## src/rtl/exe_stage_pipe_if.sv

```systemverilog
// Handshake and data bundle for the execute stage: upstream instruction side and
// downstream MEM-stage side. The stage uses the slave modport.
interface exe_stage_pipe_if #(
    parameter int WIDTH     = 32,
    parameter int IMM_WIDTH = 24,
    parameter int CTRL_W    = 8
);
    logic                 flush;
    logic                 in_valid;
    logic                 in_ready;
    logic [3:0]           exe_cmd;
    logic                 mem_r_en;
    logic                 mem_w_en;
    logic [WIDTH-1:0]     pc;
    logic [WIDTH-1:0]     val_rn;
    logic [WIDTH-1:0]     val_rm;
    logic [WIDTH-1:0]     val_acc;
    logic                 imm;
    logic [11:0]          shift_operand;
    logic [IMM_WIDTH-1:0] signed_imm;
    logic [3:0]           sr;
    logic [CTRL_W-1:0]    ctrl_in;

    logic                 out_valid;
    logic                 out_ready;
    logic [WIDTH-1:0]     alu_result;
    logic [WIDTH-1:0]     br_addr;
    logic [3:0]           status;
    logic                 out_mem_r_en;
    logic                 out_mem_w_en;
    logic [WIDTH-1:0]     out_store_data;
    logic [CTRL_W-1:0]    ctrl_out;

    modport master (
        output flush, in_valid, exe_cmd, mem_r_en, mem_w_en, pc, val_rn, val_rm,
               val_acc, imm, shift_operand, signed_imm, sr, ctrl_in, out_ready,
        input  in_ready, out_valid, alu_result, br_addr, status, out_mem_r_en,
               out_mem_w_en, out_store_data, ctrl_out
    );

    modport slave (
        input  flush, in_valid, exe_cmd, mem_r_en, mem_w_en, pc, val_rn, val_rm,
               val_acc, imm, shift_operand, signed_imm, sr, ctrl_in, out_ready,
        output in_ready, out_valid, alu_result, br_addr, status, out_mem_r_en,
               out_mem_w_en, out_store_data, ctrl_out
    );
endinterface

```

## src/rtl/exe_stage_pipe.sv

```systemverilog
// Registered ARM execute stage: operand-2 shifter, ALU with flags, branch target
// adder and an iterative MUL/MLA unit, feeding a valid/ready output register.
module exe_stage_pipe #(
    parameter int WIDTH          = 32,
    parameter int IMM_WIDTH      = 24,
    parameter int BITS_PER_CYCLE = 2,
    parameter int CTRL_W         = 8
) (
    input logic           clk,
    input logic           rst,
    exe_stage_pipe_if.slave bus
);
    localparam int N     = WIDTH / BITS_PER_CYCLE;
    localparam int CNT_W = (N > 1) ? $clog2(N) : 1;

    localparam logic [3:0] CMD_MOV = 4'b0001;
    localparam logic [3:0] CMD_ADD = 4'b0010;
    localparam logic [3:0] CMD_ADC = 4'b0011;
    localparam logic [3:0] CMD_SUB = 4'b0100;
    localparam logic [3:0] CMD_SBC = 4'b0101;
    localparam logic [3:0] CMD_AND = 4'b0110;
    localparam logic [3:0] CMD_ORR = 4'b0111;
    localparam logic [3:0] CMD_EOR = 4'b1000;
    localparam logic [3:0] CMD_MVN = 4'b1001;
    localparam logic [3:0] CMD_MUL = 4'b1010;
    localparam logic [3:0] CMD_MLA = 4'b1011;

    typedef enum logic [1:0] {EMPTY, BUSY, FULL} state_t;

    state_t               state;
    logic                 out_valid_q;
    logic [WIDTH-1:0]     alu_result_q;
    logic [WIDTH-1:0]     br_addr_q;
    logic [3:0]           status_q;
    logic                 mem_r_en_q;
    logic                 mem_w_en_q;
    logic [WIDTH-1:0]     store_data_q;
    logic [CTRL_W-1:0]    ctrl_q;

    logic [WIDTH-1:0]     mcand;
    logic [WIDTH-1:0]     mplier;
    logic [WIDTH-1:0]     macc;
    logic [CNT_W-1:0]     cnt;
    logic [1:0]           mul_cv;

    logic                 accept;
    logic                 is_mul;
    logic [WIDTH-1:0]     val2;
    logic [WIDTH-1:0]     b_op;
    logic                 cin;
    logic [WIDTH:0]       sum;
    logic [WIDTH-1:0]     alu_res;
    logic [3:0]           alu_flags;
    logic [WIDTH-1:0]     br_target;
    logic [WIDTH-1:0]     partial;
    logic [WIDTH-1:0]     macc_next;

    function automatic logic [WIDTH-1:0] ror(input logic [WIDTH-1:0] x, input logic [5:0] s);
        logic [2*WIDTH-1:0] d;
        d = {x, x} >> (int'(s) % WIDTH);
        return d[WIDTH-1:0];
    endfunction

    assign bus.in_ready       = (state == EMPTY) || ((state == FULL) && bus.out_ready);
    assign accept             = bus.in_valid && bus.in_ready && !bus.flush;
    assign is_mul             = (bus.exe_cmd == CMD_MUL) || (bus.exe_cmd == CMD_MLA);

    assign bus.out_valid      = out_valid_q;
    assign bus.alu_result     = alu_result_q;
    assign bus.br_addr        = br_addr_q;
    assign bus.status         = status_q;
    assign bus.out_mem_r_en   = mem_r_en_q;
    assign bus.out_mem_w_en   = mem_w_en_q;
    assign bus.out_store_data = store_data_q;
    assign bus.ctrl_out       = ctrl_q;

    assign br_target = bus.pc + ({{(WIDTH-IMM_WIDTH){bus.signed_imm[IMM_WIDTH-1]}}, bus.signed_imm} << 2);

    // Operand 2: memory offsets win over the immediate/register forms.
    always_comb begin
        val2 = '0;
        if (bus.mem_r_en || bus.mem_w_en) begin
            val2 = {{(WIDTH-12){1'b0}}, bus.shift_operand};
        end else if (bus.imm) begin
            val2 = ror({{(WIDTH-8){1'b0}}, bus.shift_operand[7:0]},
                       {1'b0, bus.shift_operand[11:8], 1'b0});
        end else begin
            case (bus.shift_operand[6:5])
                2'b00:   val2 = bus.val_rm << bus.shift_operand[11:7];
                2'b01:   val2 = bus.val_rm >> bus.shift_operand[11:7];
                2'b10:   val2 = $signed(bus.val_rm) >>> bus.shift_operand[11:7];
                default: val2 = ror(bus.val_rm, {1'b0, bus.shift_operand[11:7]});
            endcase
        end
    end

    // Subtraction reuses the adder as rn + ~val2 + carry-in, so C is "no borrow".
    always_comb begin
        b_op = ((bus.exe_cmd == CMD_SUB) || (bus.exe_cmd == CMD_SBC)) ? ~val2 : val2;
        case (bus.exe_cmd)
            CMD_ADC, CMD_SBC: cin = bus.sr[1];
            CMD_SUB:          cin = 1'b1;
            default:          cin = 1'b0;
        endcase
        sum = {1'b0, bus.val_rn} + {1'b0, b_op} + {{WIDTH{1'b0}}, cin};
    end

    always_comb begin
        alu_res   = '0;
        alu_flags = bus.sr;
        case (bus.exe_cmd)
            CMD_MOV: alu_res = val2;
            CMD_MVN: alu_res = ~val2;
            CMD_AND: alu_res = bus.val_rn & val2;
            CMD_ORR: alu_res = bus.val_rn | val2;
            CMD_EOR: alu_res = bus.val_rn ^ val2;
            CMD_ADD, CMD_ADC, CMD_SUB, CMD_SBC: alu_res = sum[WIDTH-1:0];
            default: alu_res = '0;
        endcase
        case (bus.exe_cmd)
            CMD_MOV, CMD_MVN, CMD_AND, CMD_ORR, CMD_EOR:
                alu_flags = {alu_res[WIDTH-1], alu_res == '0, bus.sr[1:0]};
            CMD_ADD, CMD_ADC, CMD_SUB, CMD_SBC:
                alu_flags = {alu_res[WIDTH-1], alu_res == '0, sum[WIDTH],
                             (bus.val_rn[WIDTH-1] == b_op[WIDTH-1]) &&
                             (sum[WIDTH-1] != bus.val_rn[WIDTH-1])};
            default: alu_flags = bus.sr;
        endcase
    end

    assign partial   = mcand * {{(WIDTH-BITS_PER_CYCLE){1'b0}}, mplier[BITS_PER_CYCLE-1:0]};
    assign macc_next = macc + partial;

    // Control FSM plus output register; sideband is captured at accept time so
    // a multiply only has to fill in alu_result/status when it completes.
    always_ff @(posedge clk or posedge rst) begin
        if (rst) begin
            state        <= EMPTY;
            out_valid_q  <= 1'b0;
            alu_result_q <= '0;
            br_addr_q    <= '0;
            status_q     <= '0;
            mem_r_en_q   <= 1'b0;
            mem_w_en_q   <= 1'b0;
            store_data_q <= '0;
            ctrl_q       <= '0;
            mcand        <= '0;
            mplier       <= '0;
            macc         <= '0;
            cnt          <= '0;
            mul_cv       <= '0;
        end else if (bus.flush) begin
            state       <= EMPTY;
            out_valid_q <= 1'b0;
        end else if (accept) begin
            br_addr_q    <= br_target;
            mem_r_en_q   <= bus.mem_r_en;
            mem_w_en_q   <= bus.mem_w_en;
            store_data_q <= bus.val_rm;
            ctrl_q       <= bus.ctrl_in;
            if (is_mul) begin
                state       <= BUSY;
                out_valid_q <= 1'b0;
                mcand       <= bus.val_rn;
                mplier      <= bus.val_rm;
                macc        <= (bus.exe_cmd == CMD_MLA) ? bus.val_acc : '0;
                cnt         <= '0;
                mul_cv      <= bus.sr[1:0];
            end else begin
                state        <= FULL;
                out_valid_q  <= 1'b1;
                alu_result_q <= alu_res;
                status_q     <= alu_flags;
            end
        end else begin
            case (state)
                BUSY: begin
                    mcand  <= mcand << BITS_PER_CYCLE;
                    mplier <= mplier >> BITS_PER_CYCLE;
                    macc   <= macc_next;
                    cnt    <= cnt + 1'b1;
                    if (cnt == CNT_W'(N-1)) begin
                        state        <= FULL;
                        out_valid_q  <= 1'b1;
                        alu_result_q <= macc_next;
                        status_q     <= {macc_next[WIDTH-1], macc_next == '0, mul_cv};
                    end
                end
                FULL: begin
                    if (bus.out_ready) begin
                        state       <= EMPTY;
                        out_valid_q <= 1'b0;
                    end
                end
                default: ;
            endcase
        end
    end
endmodule

```

## src/flat_wrapper.sv

```systemverilog
// flat-port wrapper written by rule: the top's interface ports become plain ports
module exe_stage_pipe_flat 
#(
    parameter int WIDTH          = 32,
    parameter int IMM_WIDTH      = 24,
    parameter int BITS_PER_CYCLE = 2,
    parameter int CTRL_W         = 8
)
  (clk, rst, bus_flush, bus_in_valid, bus_exe_cmd, bus_mem_r_en, bus_mem_w_en, bus_pc, bus_val_rn, bus_val_rm, bus_val_acc, bus_imm, bus_shift_operand, bus_signed_imm, bus_sr, bus_ctrl_in, bus_out_ready, bus_in_ready, bus_out_valid, bus_alu_result, bus_br_addr, bus_status, bus_out_mem_r_en, bus_out_mem_w_en, bus_out_store_data, bus_ctrl_out);
  exe_stage_pipe_if #(.WIDTH(WIDTH), .IMM_WIDTH(IMM_WIDTH), .CTRL_W(CTRL_W)) bus_i ();
  input logic clk;
  input logic rst;
  input wire logic [$bits(bus_i.flush)-1:0] bus_flush;
  input wire logic [$bits(bus_i.in_valid)-1:0] bus_in_valid;
  input wire logic [$bits(bus_i.exe_cmd)-1:0] bus_exe_cmd;
  input wire logic [$bits(bus_i.mem_r_en)-1:0] bus_mem_r_en;
  input wire logic [$bits(bus_i.mem_w_en)-1:0] bus_mem_w_en;
  input wire logic [$bits(bus_i.pc)-1:0] bus_pc;
  input wire logic [$bits(bus_i.val_rn)-1:0] bus_val_rn;
  input wire logic [$bits(bus_i.val_rm)-1:0] bus_val_rm;
  input wire logic [$bits(bus_i.val_acc)-1:0] bus_val_acc;
  input wire logic [$bits(bus_i.imm)-1:0] bus_imm;
  input wire logic [$bits(bus_i.shift_operand)-1:0] bus_shift_operand;
  input wire logic [$bits(bus_i.signed_imm)-1:0] bus_signed_imm;
  input wire logic [$bits(bus_i.sr)-1:0] bus_sr;
  input wire logic [$bits(bus_i.ctrl_in)-1:0] bus_ctrl_in;
  input wire logic [$bits(bus_i.out_ready)-1:0] bus_out_ready;
  output wire logic [$bits(bus_i.in_ready)-1:0] bus_in_ready;
  output wire logic [$bits(bus_i.out_valid)-1:0] bus_out_valid;
  output wire logic [$bits(bus_i.alu_result)-1:0] bus_alu_result;
  output wire logic [$bits(bus_i.br_addr)-1:0] bus_br_addr;
  output wire logic [$bits(bus_i.status)-1:0] bus_status;
  output wire logic [$bits(bus_i.out_mem_r_en)-1:0] bus_out_mem_r_en;
  output wire logic [$bits(bus_i.out_mem_w_en)-1:0] bus_out_mem_w_en;
  output wire logic [$bits(bus_i.out_store_data)-1:0] bus_out_store_data;
  output wire logic [$bits(bus_i.ctrl_out)-1:0] bus_ctrl_out;
  assign bus_i.flush = bus_flush;
  assign bus_i.in_valid = bus_in_valid;
  assign bus_i.exe_cmd = bus_exe_cmd;
  assign bus_i.mem_r_en = bus_mem_r_en;
  assign bus_i.mem_w_en = bus_mem_w_en;
  assign bus_i.pc = bus_pc;
  assign bus_i.val_rn = bus_val_rn;
  assign bus_i.val_rm = bus_val_rm;
  assign bus_i.val_acc = bus_val_acc;
  assign bus_i.imm = bus_imm;
  assign bus_i.shift_operand = bus_shift_operand;
  assign bus_i.signed_imm = bus_signed_imm;
  assign bus_i.sr = bus_sr;
  assign bus_i.ctrl_in = bus_ctrl_in;
  assign bus_i.out_ready = bus_out_ready;
  assign bus_in_ready = bus_i.in_ready;
  assign bus_out_valid = bus_i.out_valid;
  assign bus_alu_result = bus_i.alu_result;
  assign bus_br_addr = bus_i.br_addr;
  assign bus_status = bus_i.status;
  assign bus_out_mem_r_en = bus_i.out_mem_r_en;
  assign bus_out_mem_w_en = bus_i.out_mem_w_en;
  assign bus_out_store_data = bus_i.out_store_data;
  assign bus_ctrl_out = bus_i.ctrl_out;
  exe_stage_pipe #(.WIDTH(WIDTH), .IMM_WIDTH(IMM_WIDTH), .BITS_PER_CYCLE(BITS_PER_CYCLE), .CTRL_W(CTRL_W)) u_core (.clk(clk), .rst(rst), .bus(bus_i));
endmodule
```

## config.mk

```make
export PLATFORM = asap7
export DESIGN_NAME = exe_stage_pipe_flat
export DESIGN_NICKNAME = d
export VERILOG_FILES = /design/src/rtl/exe_stage_pipe_if.sv /design/src/rtl/exe_stage_pipe.sv /design/src/flat_wrapper.sv
export SDC_FILE = /design/constraint.sdc
export NUM_CORES = 1
export LEC_CHECK = 0
export BUFFER_PORTS_ARGS = -buffer_cell BUFx2_ASAP7_75t_R
export CORE_ASPECT_RATIO = 1.75
export CORE_MARGIN = 1.5
export CORE_UTILIZATION = 38
export CORNER = BC
export DETAILED_ROUTE_END_ITERATION = 10
export PLACE_DENSITY = 0.57
export SLEW_MARGIN = 30
export SYNTH_ARGS = -nofsm -noshare
export SYNTH_HDL_FRONTEND = slang
export SYNTH_SLANG_ARGS = --single-unit
export TNS_END_PERCENT = 100
```

## constraint.sdc

```tcl
# times in ps, capacitances in fF
create_clock -name clk -period 1600 [get_ports clk]
set_input_delay 480 -clock clk [delete_from_list [all_inputs] [get_ports clk]]
set_output_delay 480 -clock clk [all_outputs]
set_load 2 [all_outputs]
```

**Yosys cells after proc, flatten, opt, wreduce, memory -nomap -nowiden**

Index checks and enable logic that the tools add are counted.

- Flip-flop bits (word level): 215
- Bits in latches: 0
- Bits in writable memories: 0
- ROM bits: 0
- Output and inout bits: 112
- Logic and storage cells: 116
- Memories: 0

- Add/sub/neg operators: 5
- Multiply operators: 1
- Divide/modulo/power cells: 0
- $lt $le $gt $ge: 0
- Equal/unequal tests: 22
- Shifts and indexed selects: 5
- Multiplexer cells: 40
- Bitwise gates (word level): 5
- Reduce and logical (&&, ||, !) cells: 24

Operators with widths:

| cell | count |
|---|---|
| $mux 32 | 17 |
| $pmux 32 s6 | 1 |
| $pmux 32 s3 | 1 |
| $add 32x32->32 | 2 |
| $logic_not 32->1 | 2 |
| $shr 64x5->32 | 1 |
| $shr 40x5->32 | 1 |
| $add 32x32->33 | 1 |
| $add 33x1->33 | 1 |
| $and 32x32->32 | 1 |
| $mul 32x2->32 | 1 |
| $not 32->32 | 1 |
| $or 32x32->32 | 1 |
| $shl 32x5->32 | 1 |
| $shr 32x5->32 | 1 |
| $sshr 32x5->32 | 1 |
| $xor 32x32->32 | 1 |
| $mux 4 | 7 |
| $eq 4x4->1 const B | 5 |
| $eq 4x3->1 const B | 4 |
| $mux 2 | 5 |
| $reduce_and 3->1 | 3 |
| $eq 4x2->1 const B | 2 |
| $pmux 4 s2 | 1 |
| other kinds (24) | 40 |

**Depth between registers and ports, before layout**

Gate-level depths: netlist (run 1).

- Depth after elaboration: 13
- Depth in mapped cells: 33
- Depth with buffers taken out: 32

**Worst setup path before layout (run 1)**

No wires, ideal clock.

- Path kind: input port to flip-flop
- Start: in bus_signed_imm[0]
- End: reg u_core.br_addr_q[30], in the netlist u_core.bus.br_addr[30]
- Arrival time: 1082.6 ps
- Data required time: 1585.3 ps
- Path slack: 502.7 ps
- Stages on the path: 32
- Path through: AND2x2 -> FAx1 -> INVx1 -> FAx1 -> INVx1 -> FAx1 -> INVx1 -> MAJx2 -> MAJx2 -> MAJx2 -> MAJx2 -> FAx1 -> INVx1 -> FAx1 -> INVx1 -> MAJx2 -> AO221x1 -> AO222x2 -> AO22x1 -> MAJx2 -> MAJx2 -> MAJx2 -> MAJx2 -> MAJx2 -> MAJx2 -> MAJx2 -> OR3x1 -> AO21x1 -> OR4x1 -> OA21x2 -> XNOR2x2 -> AO21x1

- Longest elaborated chain between the ends: 1

RTL lines:

| element | line | RTL |
|---|---|---|
| start: declaration | flat_wrapper.sv:24 | `input wire logic [$bits(bus_i.signed_imm)-1:0] bus_signed_imm;` |
| $add 32x32->32 | exe_stage_pipe.sv:77 | `assign br_target = bus.pc + ({{(WIDTH-IMM_WIDTH){bus.signed_imm[IMM_WIDTH-1]}}, bus.signed_imm} << 2);` |
| end signal: assignment | exe_stage_pipe.sv:156 | `br_addr_q <= br_target;` |
| end: declaration | exe_stage_pipe.sv:33 | `logic [WIDTH-1:0] br_addr_q;` |

Every way passes these cells.
A chain may end at the register's enable or synchronous reset.

**Worst setup path after layout (run 1)**

- Start: in bus_shift_operand[10]
- End: reg u_core.status_q[2], in the netlist u_core.bus.status[2]

- Longest elaborated chain between the ends: 13
- Elaborated cells between the ends (all ways): 20

RTL lines:

| element | line | RTL |
|---|---|---|
| start: declaration | flat_wrapper.sv:23 | `input wire logic [$bits(bus_i.shift_operand)-1:0] bus_shift_operand;` |
| $shr 64x5->32, or another cell as far along | exe_stage_pipe.sv:60 | `d = {x, x} >> (int'(s) % WIDTH);` |
| $pmux 32 s3 | exe_stage_pipe.sv:88 | `case (bus.shift_operand[6:5])` |
| $mux 32 | exe_stage_pipe.sv:84 | `end else if (bus.imm) begin` |
| $mux 32 * | exe_stage_pipe.sv:82 | `if (bus.mem_r_en \|\| bus.mem_w_en) begin` |
| $not 32->32 | exe_stage_pipe.sv:99, exe_stage_pipe.sv:113 |  |
| $mux 32 | exe_stage_pipe.sv:99 | `b_op = ((bus.exe_cmd == CMD_SUB) \|\| (bus.exe_cmd == CMD_SBC)) ? ~val2 : val2;` |
| $add 32x32->33 | exe_stage_pipe.sv:105 | `sum = {1'b0, bus.val_rn} + {1'b0, b_op} + {{WIDTH{1'b0}}, cin};` |
| $add 33x1->33 | exe_stage_pipe.sv:105 |  |
| $pmux 32 s6 * | exe_stage_pipe.sv:111 | `case (bus.exe_cmd)` |
| $logic_not 32->1 * | exe_stage_pipe.sv:122, exe_stage_pipe.sv:124 |  |
| $pmux 4 s2 * | exe_stage_pipe.sv:120 | `case (bus.exe_cmd)` |
| $mux 4 * | exe_stage_pipe.sv:161 | `if (is_mul) begin` |
| $mux 4 * | exe_stage_pipe.sv:155 | `end else if (accept) begin` |
| end signal: assignment | exe_stage_pipe.sv:173 | `status_q <= alu_flags;` |
| end signal: assignment | exe_stage_pipe.sv:186 | `status_q <= {macc_next[WIDTH-1], macc_next == '0, mul_cv};` |
| end: declaration | exe_stage_pipe.sv:34 | `logic [3:0] status_q;` |

Mark *: on every way between the ends. The rest lies on a longest branch, timed or not. The select of a mux whose other input is x is not followed.

==> impl_metrics.json, run 1 <==
{
  "layout_setup_ws_ps": 392.0,
  "fin_skew_ps": 6.607,
  "yosysMostFrequentCell": "AO21x1",
  "ir_drop_mv": 2.047,
  "rsz0062_at_grt": "no",
  "worst_pin_slew_ps": 253.4,
  "leakage_nw": 280.1,
  "final_hold_viol_count": 0,
  "cts_tree": "done",
  "rr_worst_depth": 33,
  "setup_viol": 0,
  "finalCriticalPeriod_ps": 1208,
  "instances_no_fill": 4233,
  "io_buffers": 299,
  "max_slew_margin_pct": 20.80,
  "clock_latency_ps": 64,
  "numCtsBuffers": 14,
  "pin_count": 300,
  "nNetsFinal": 4048,
  "drt-initial-drc-count": 929,
  "synth_area_leader_cell": "DFFASRHQNx1",
  "dieArea_um2": 1336,
  "drt_pass1_iterations": 5,
  "synthToLayoutAreaGrowth_pct": 7.548,
  "clockBufferDepth": 3,
  "vias": 37320,
  "synth_common_cells": "298 x AO21x1, 295 x INVx1, 253 x OA211x2",
  "crit_type": "in -> reg",
  "netlist.area_leader.share_pct": 19.08,
  "syn_area_per_cell_um2": 0.1202,
  "drv_cap": 0,
  "cp.arrival_ps": 1254,
  "holdPathStages": 1,
  "register_area_um2": 81.12,
  "gp_congestion": 0.7207,
  "cts.htree.levels": 1,
  "cts_sinks": 214,
  "cts_setup_buffers": 0,
  "cp-end-kind": "flop",
  "dp.cells": 4207,
  "grt_pass1_vias": 32510,
  "grtUsageTotal_pct": 13.48,
  "critPathLaunchType": "input port",
  "multi_input_area_um2": 309.8,
  "status": "completed",
  "synth_area_leaders": "DFFASRHQNx1 19%, OA211x2 6.9%, AO21x1 6.1%",
  "ant_nets": 0,
  "ys.flop_type": "DFFASRHQNx1",
  "clkTransAtPathRegs_ps": 15,
  "overflow": 0,
  "synth_area_um2": 425.1,
  "async_flop_share_pct": 100.0,
  "period_share_pct": 75.50,
  "antenna_cells": 0,
  "initial_core_util_pct": 38.22,
  "rows": 163,
  "grt_pass1_wl_um": 21650,
  "totalWireLength_um": 15700,
  "fill_cells": 5877,
  "hpwl_um": 12520,
  "vias_per_cell": 8.817,
  "drc": 0,
  "drv_slew": 0,
  "drive_gt1_share_pct": 40.60,
  "power_mw": 1.875,
  "postSynthCellCount": 3538,
  "routedWlPerCell_um": 3.710,
  "pre_cts_ws_ps": 383.4,
  "critPathMaxFanout": 40,
  "core-area_um2": 1112,
  "ys_warn_count": 1,
  "chipWidth_um": 28.28,
  "setup_tns_ps": 0,
  "grt_max_degree": 134,
  "cts_resized": 0,
  "cp.required_ps": 1646,
  "synth_seq_cells": 214,
  "cts.root.buffer_cell": "BUFx16f",
  "cts.hold.buffers_added": 0,
  "fmax_ghz": 0.8278,
  "hold_class": "reg -> reg",
  "ys_seq_area_share_pct": 19.08,
  "power_density_nw_per_um2": 4100,
  "die_y_um": 47.25,
  "ys_types": 54
}
==> power breakdown <==
group	switching, mW	total, mW	internal [mW]
combinational	0.664	1.33	0.663
sequential	0.0512	0.343	0.292
clock	0.0825	0.204	0.122
==> layout make-up <==
cell class / instances / area share [%]
Clock buffer: 17 / 1.390
Clock inverter: 6 / 0.1818
Inverter: 298 / 2.873
Multi-Input combinational cell: 2755 / 67.75
Sequential cell: 214 / 17.74
Tap cell: 408 / 2.602
Tie cell: 214 / 2.047
Timing Repair Buffer: 321 / 5.412
==> stage by stage <==
step / hold WS [ps] / instance area [um2] / util (%)
after global placement: 38.43 / 449.0 / 40.37
final: 38.98 / 457.2 / 41.11
after detailed placement: 38.62 / 449.1 / 40.38
after global routing: 40.23 / 457.2 / 41.11
after CTS: 38.91 / 456.3 / 41.02
after floorplan: 36.90 / 434.4 / -
==> flip-flops by register name, summed over array words and instances, names as in the netlist <==
name                       flops
u_core.cnt                     4
u_core.state                   2
u_core.bus.out_mem_w_en        1
u_core.bus.alu_result         32
u_core.bus.out_mem_r_en        1
u_core.bus.br_addr            32
u_core.mul_cv                  2
u_core.bus.status              4
u_core.macc                   32
u_core.bus.ctrl_out            8
u_core.bus.out_store_data     32
u_core.mcand                  32
u_core.mplier                 32
==> cells by family (layout without fill, tap and decap cells) <==
kind of cell | count (synthesis) | count (layout) | synth area share [%]
compound gates | 1330 | 1330 | 37.38
simple gates | 1145 | 1145 | 24.80
buf+inv | 568 | 642 | 8.145
flops | 214 | 214 | 19.08
xor+xnor | 176 | 176 | 6.650
fa+ha+maj | 104 | 104 | 3.930
other cells | 1 | 214 | 0.01029
==> metal layers <==
| layer | routed length (um) | vias up | global-route usage, % |
|---|---|---|---|
| M1 | - | 13020 | - |
| M2 | 4646 | 20900 | 24.80 |
| M3 | 7878 | 2822 | 28.86 |
| M4 | 1491 | 544 | 3.172 |
| M5 | 1585 | 18 | 8.405 |
| M6 | 11 | 12 | 0.02313 |
| M7 | 89 | - | 0.6587 |
==> cells in the final DEF, fill, tap and decap left out, types with 106 or more instances in the layout <==
cell type / n
OA211x2: 253
OA21x2: 239
NOR2x1: 146
BUFx2: 300
NAND2x1: 206
XNOR2x2: 149
AND2x2: 243
AOI21x1: 136
TIEHIx1: 214
AND3x1: 106
OR2x2: 119
OR3x1: 181
INVx1: 293
DFFASRHQNx1: 214
AO21x1: 298
==> path summary, 6_finish.rpt <==
| kind | startpoint | to | slack [ps] |
|---|---|---|---|
| worst max-delay path | bus_shift_operand[10] | u_core.bus.status[2] | 392 |
| worst min-delay path | u_core.bus.alu_result[14] | u_core.bus.alu_result[14] | 39 |
| worst max register to register | u_core.mplier[1] | u_core.macc[30] | 783 |
| worst min register to register | u_core.bus.alu_result[14] | u_core.bus.alu_result[14] | 39 |
| max in group asynchronous | rst | u_core.bus.alu_result[25] | 990 |
| min in group asynchronous | rst | u_core.bus.out_store_data[3] | 439 |
==> worst max-delay path, cell delays in order <==
cell and delay [ps]:
BUFx2 38, INVx2 87, AND2x2 49, AO32x1 30, AOI221x1 28, AOI211x1 24
OA21x2 27, AOI211x1 14, OA22x2 28, XNOR2x2 30, FAx1 26, FAx1 28
OR2x2 24, MAJx2 20, OA211x2 29, OA211x2 30, OA21x2 23, XNOR2x1 16
NAND2x1 10, AND5x1 32, AND5x1 29, AND4x1 26, AND5x1 32, OA31x2 21
Power figures use the tool's default switching activity.
==> run 2: changes to the inputs <==
- clock period: 1600 -> 1120 ps (I/O delays scaled with it)
==> run 2 against run 1 <==
  * Clock skew rose by 1.1 ps
  * Design area increased by 0.50%
  * Via count decreased by 0.22%
  * Clock power rose by 41%
  * Die area unchanged
  * Core utilization increased by 0.21 points
  * Count of clock-buffer cells in the layout grew 1
  * Global-route usage increased by 0.053 points
  * Worst setup slack worse by 240 ps
  * Register-to-register slack got worse by 480 ps
  * Hold slack gained 0.38 ps
  * Sequential power grew 42%
  * Critical path type unchanged
==> impl_metrics.json, run 2 (synthesis gave the netlist of run 1 again) <==
{
  "status": "completed",
  "hold_class": "reg -> reg",
  "holdPathStages": 1,
  "vias_per_cell": 8.748,
  "cts.htree.levels": 1,
  "routedWlPerCell_um": 3.698,
  "max_slew_margin_pct": 32.72,
  "initial_core_util_pct": 38.22,
  "power_density_nw_per_um2": 5808,
  "hold_ws_ps": 39.36,
  "setup_viol": 0,
  "regToRegSetupSlack_ps": 300,
  "period_share_pct": 86.41,
  "grtUsageTotal_pct": 13.53,
  "cts.hold.buffers_added": 0,
  "io_buffers": 299,
  "cp-end-kind": "flop",
  "clock_latency_ps": 63,
  "cp.required_ps": 1163,
  "totalWireLength_um": 15740,
  "design_area_um2": 459.5,
  "leakage_nw": 282.3,
  "critPathMaxFanout": 62,
  "clkTransAtPathRegs_ps": 20,
  "wl_m2_um": 4710,
  "rr_worst_depth": 32,
  "setup_tns_ps": 0,
  "route.m3.wl_um": 7960,
  "nNetsFinal": 4072,
  "clockBufferDepth": 3,
  "drv_cap": 0,
  "overflow": 0,
  "hpwl_um": 12770,
  "grt_pass1_wl_um": 21710,
  "cts_resized": 0,
  "drive_gt1_share_pct": 40.97,
  "finalCriticalPeriod_ps": 967.8,
  "core-area_um2": 1112,
  "synthToLayoutAreaGrowth_pct": 8.087,
  "vias": 37240,
  "final_cell_mix": "299 x BUFx2, 298 x AO21x1, 293 x INVx1",
  "fmax_ghz": 1.033,
  "mostFrequentLayoutCell": "BUFx2",
  "rows": 163,
  "crit_type": "in -> reg",
  "fin_skew_ps": 7.722,
  "cts_tree": "done",
  "critPathLaunchType": "input port",
  "cts_setup_buffers": 0,
  "cp.arrival_ps": 1011,
  "ant_nets": 0,
  "worst_pin_slew_ps": 215.3,
  "final_hold_viol_count": 0,
  "wl_m4_um": 1379,
  "die_y_um": 47.25,
  "dieArea_um2": 1336,
  "placed_area_um2": 451.4,
  "ir_drop_mv": 3.025,
  "drc": 0,
  "numCtsBuffers": 13,
  "rsz0062_at_grt": "no",
  "gp_congestion": 0.7059,
  "pin_count": 300,
  "drt-initial-drc-count": 934,
  "drv_slew": 0,
  "grt_max_degree": 95,
  "antenna_cells": 0,
  "drt_pass1_iterations": 4,
  "chipWidth_um": 28.28,
  "cts_sinks": 214,
  "cts.root.buffer_cell": "BUFx16f",
  "grt_pass1_vias": 32280
}
run 2: cell count changes in the layout (fill, tap and decap cells not counted), sizes merged:
cell     delta
INV         -3
BUF        +26
CKINVDC     +1
run 2: worst max-delay path, cell delays in order:
cell	delay, ps
BUFx4	31
INVx3	55
NAND2x1	19
AO32x1	26
AOI221x1	32
AOI211x1	24
OA21x2	26
AOI211x1	12
OA22x2	29
XNOR2x2	30
FAx1	25
FAx1	29
OR2x2	24
MAJx2	20
OA211x2	30
OA211x2	30
OA21x2	23
XNOR2x1	17
NAND2x1	10
AND5x1	32
AND5x1	29
AND4x1	26
AND5x1	32
OA31x2	21
run 2: area by class of cell:
cell class	instances	area, um2
fill	5993	652.7
timing repair buffer	346	27.05
multi-input combinational	2755	309.8
tap	408	11.90
clock inverter	4	0.9477
sequential	214	81.12
inverter	298	13.14
clock buffer	18	6.226
tie	214	9.360
run 2: per-stage QoR:
stage,power (mW),instances,utilization [%],setup slack (ps)
after global routing,2.748,4257,41.31,144.3
final,2.669,4257,41.31,152.2
after global placement,2.368,4231,40.58,122.8
after detailed placement,2.375,4231,40.59,119.8
after CTS,2.661,4253,41.23,183.9
after floorplan,2.105,3751,-,166.7
run 2: final timing paths:
check,start,to
min in group asynchronous,rst,u_core.bus.out_store_data[6]
worst min register to register,u_core.mplier[10],u_core.mplier[10]
worst max-delay path,bus_shift_operand[8],u_core.bus.status[2]
max in group asynchronous,rst,u_core.mcand[16]
worst max register to register,u_core.mplier[1],u_core.bus.status[2]
worst min-delay path,u_core.mplier[10],u_core.mplier[10]
run 2: routing by layer:
metal	part of all wire (%)	global-route usage (%)	vias to the layer above
M1	-	-	13070
M2	30	24.79	21100
M3	51	29.10	2528
M4	8.8	3.048	513
M5	10	8.408	16
M6	0.057	0.07402	12
M7	0.68	0.7996	-
run 2: power breakdown:
group / switching (mW) / total [mW] / internal, mW
Combinational: 0.946 / 1.89 / 0.948
Clock: 0.118 / 0.287 / 0.169
Sequential: 0.0719 / 0.488 / 0.416
==> run 3: changes to the inputs <==
- clock period: 1120 -> 1050 ps (I/O delays scaled with it)
==> run 3 against run 2 <==
  * Critical path depth decreased by 5
  * Via count grew 0.28%
  * Power grew 6.8%
  * Final cell count is 0.26% higher
  * Sequential power is 7.0% higher
  * Register-to-register slack got worse by 59 ps
  * Sequential share of layout area decreased by 0.087 points
  * Hold slack got worse by 0.26 ps
  * Die area is the same
  * Global-route usage down 0.078 points
  * Clock skew fell by 1.6 ps
  * Largest power group unchanged
  * Highest routed layer unchanged
==> impl_metrics.json, run 3 (synthesis gave the netlist of run 1 again) <==
{
  "status": "completed",
  "io_buffers": 299,
  "final_util_pct": 41.52,
  "cts_setup_buffers": 0,
  "critPathBufInv": 2,
  "drive_gt1_share_pct": 41.14,
  "design_area_um2": 461.8,
  "setup_tns_ps": 0,
  "nNetsFinal": 4082,
  "cp.required_ps": 1094,
  "initial_core_util_pct": 38.22,
  "crit_start": "bus_shift_operand[9]",
  "power_mw": 2.851,
  "gp_congestion": 0.6991,
  "hpwl_um": 12680,
  "drv_cap": 0,
  "fmax_ghz": 1.097,
  "fill_cells": 5934,
  "fin_skew_ps": 6.074,
  "regToRegSetupSlack_ps": 241,
  "critPathMaxStageDelay_ps": 94,
  "grtUsageTotal_pct": 13.45,
  "totalWireLength_um": 15670,
  "dp.cells": 4239,
  "final_hold_viol_count": 0,
  "pin_count": 300,
  "clock_latency_ps": 63,
  "die_y_um": 47.25,
  "clkTransAtPathRegs_ps": 14,
  "cp-end-kind": "flop",
  "placed_area_um2": 452.6,
  "leakage_nw": 284.4,
  "overflow": 0,
  "min-delay-start": "u_core.bus.status[0]",
  "power_density_nw_per_um2": 6173,
  "clockBufferDepth": 3,
  "drt-initial-drc-count": 837,
  "final_cell_mix": "299 x BUFx2, 298 x AO21x1, 293 x INVx1",
  "cts.htree.levels": 1,
  "cpMaxStageDelayCell": "NAND2x1",
  "cts.hold.buffers_added": 0,
  "grt_max_degree": 136,
  "grt_pass1_wl_um": 21600,
  "cp.arrival_ps": 956,
  "rsz0062_at_grt": "no",
  "holdPathStages": 1,
  "routedWlPerCell_um": 3.670,
  "drc": 0,
  "reg2reg_to": "u_core.bus.status[2]",
  "period_share_pct": 86.85,
  "ir_drop_mv": 3.175,
  "mostFrequentLayoutCell": "BUFx2",
  "critPathMaxFanout": 57,
  "setup_viol": 0,
  "grt_pass1_vias": 32500,
  "hold_end": "u_core.bus.status[0]",
  "drt_pass1_iterations": 6,
  "finalCriticalPeriod_ps": 912.0,
  "rows": 163,
  "cpLargestDelayFamily": "simple AND/OR/NAND/NOR gates",
  "ant_nets": 0,
  "vias_per_cell": 8.750,
  "antenna_cells": 0,
  "path_cells": "BUFx2 > BUFx6f > NAND2x1 > OA31x2 > AO21x1 > AND5x2 > OR3x1 > XNOR2x2 > AND2x2 > AO21x2 > OA211x2 > OA21x2 > XNOR2x1 > NAND2x1 > AND5x1 > AND5x1 > AND4x1 > AND5x1 > OA31x2",
  "hold_class": "reg -> reg",
  "cts_resized": 0,
  "worst_pin_slew_ps": 224.9,
  "crit_type": "in -> reg",
  "drv_slew": 0,
  "grt_busiest_layer": "M3",
  "rr_worst_depth": 31,
  "m3_usage_pct": 29.72,
  "max_slew_margin_pct": 29.73,
  "cts_sinks": 214,
  "r2r-start": "u_core.mplier[1]",
  "cts_tree": "done",
  "numCtsBuffers": 14,
  "critPathLaunchType": "input port",
  "vias": 37350,
  "grtUsagem2_pct": 24.45,
  "chipWidth_um": 28.28,
  "cts.root.buffer_cell": "BUFx16f",
  "synthToLayoutAreaGrowth_pct": 8.622,
  "dieArea_um2": 1336,
  "instances_no_fill": 4268,
  "grt_use_m4_pct": 3.011,
  "core-area_um2": 1112,
  "crit_top_cell": "AND5x1"
}
## run 3: cell types whose count changed in the layout (fill, tap and decap cells not counted)
cell / delta
BUFx3: +5
BUFx16f: +3
BUFx24: +3
INVx3: +3
BUFx8: -2
CKINVDCx10: +2
INVx4: +2
BUFx12: -1
CKINVDCx11: -1
CKINVDCx8: -1
INVx5: -1
INVx8: -1
## run 3: report_power, final
| part | internal (mW) | switching [mW] | total [mW] | leakage (nW) |
|---|---|---|---|---|
| registers | 0.444 | 0.0776 | 0.522 | 25.9 |
| clock network | 0.191 | 0.127 | 0.319 | 7.35 |
| logic | 1.01 | 0.997 | 2.01 | 251 |
## run 3: worst register-to-register path, delay by kind of cell, from the launching register on
family | cells | stage delay (ps)
compound gates | 6 | 159
xor+xnor | 1 | 24
fa+ha+maj | 12 | 288
buf+inv | 5 | 94
flops | 1 | 45
simple gates | 7 | 182
## run 3: through the flow
stage | hold WS, ps | setup slack (ps)
floorplan | 36.90 | 117.7
global placement | 38.37 | 78.34
detailed placement | 38.79 | 78.14
CTS | 39.04 | 146.1
global route | 40.46 | 122.6
finish | 39.10 | 138.0
## run 3: metal layers
layer	wire, um	part of all wire, %
M2	4659	30
M3	8060	51
M4	1378	8.8
M5	1498	9.6
M6	5	0.032
M7	63	0.40
## run 3: cell type report
cell class                      instances  area (um2)  share of cell area (%)
Tie cell                              214       9.360                   2.027
Multi-Input combinational cell       2755       309.8                   67.08
Clock buffer                           17       6.517                   1.411
Timing Repair Buffer                  355       28.88                   6.255
Sequential cell                       214       81.12                   17.57
Inverter                              298       13.14                   2.845
Clock inverter                          7       1.094                  0.2368
Tap cell                              408       11.90                   2.576
## run 3: worst max-delay path by stage
stage | to | cells past startpoint | slack [ps]
final | u_core.bus.status[2] | 19 | 138
after CTS | u_core.bus.br_addr[30] | 33 | 146
after global placement | u_core.bus.br_addr[30] | 33 | 78
after detailed placement | u_core.bus.br_addr[30] | 33 | 78
after floorplan | u_core.bus.br_addr[30] | 32 | 118
after global routing | u_core.bus.br_addr[30] | 33 | 123
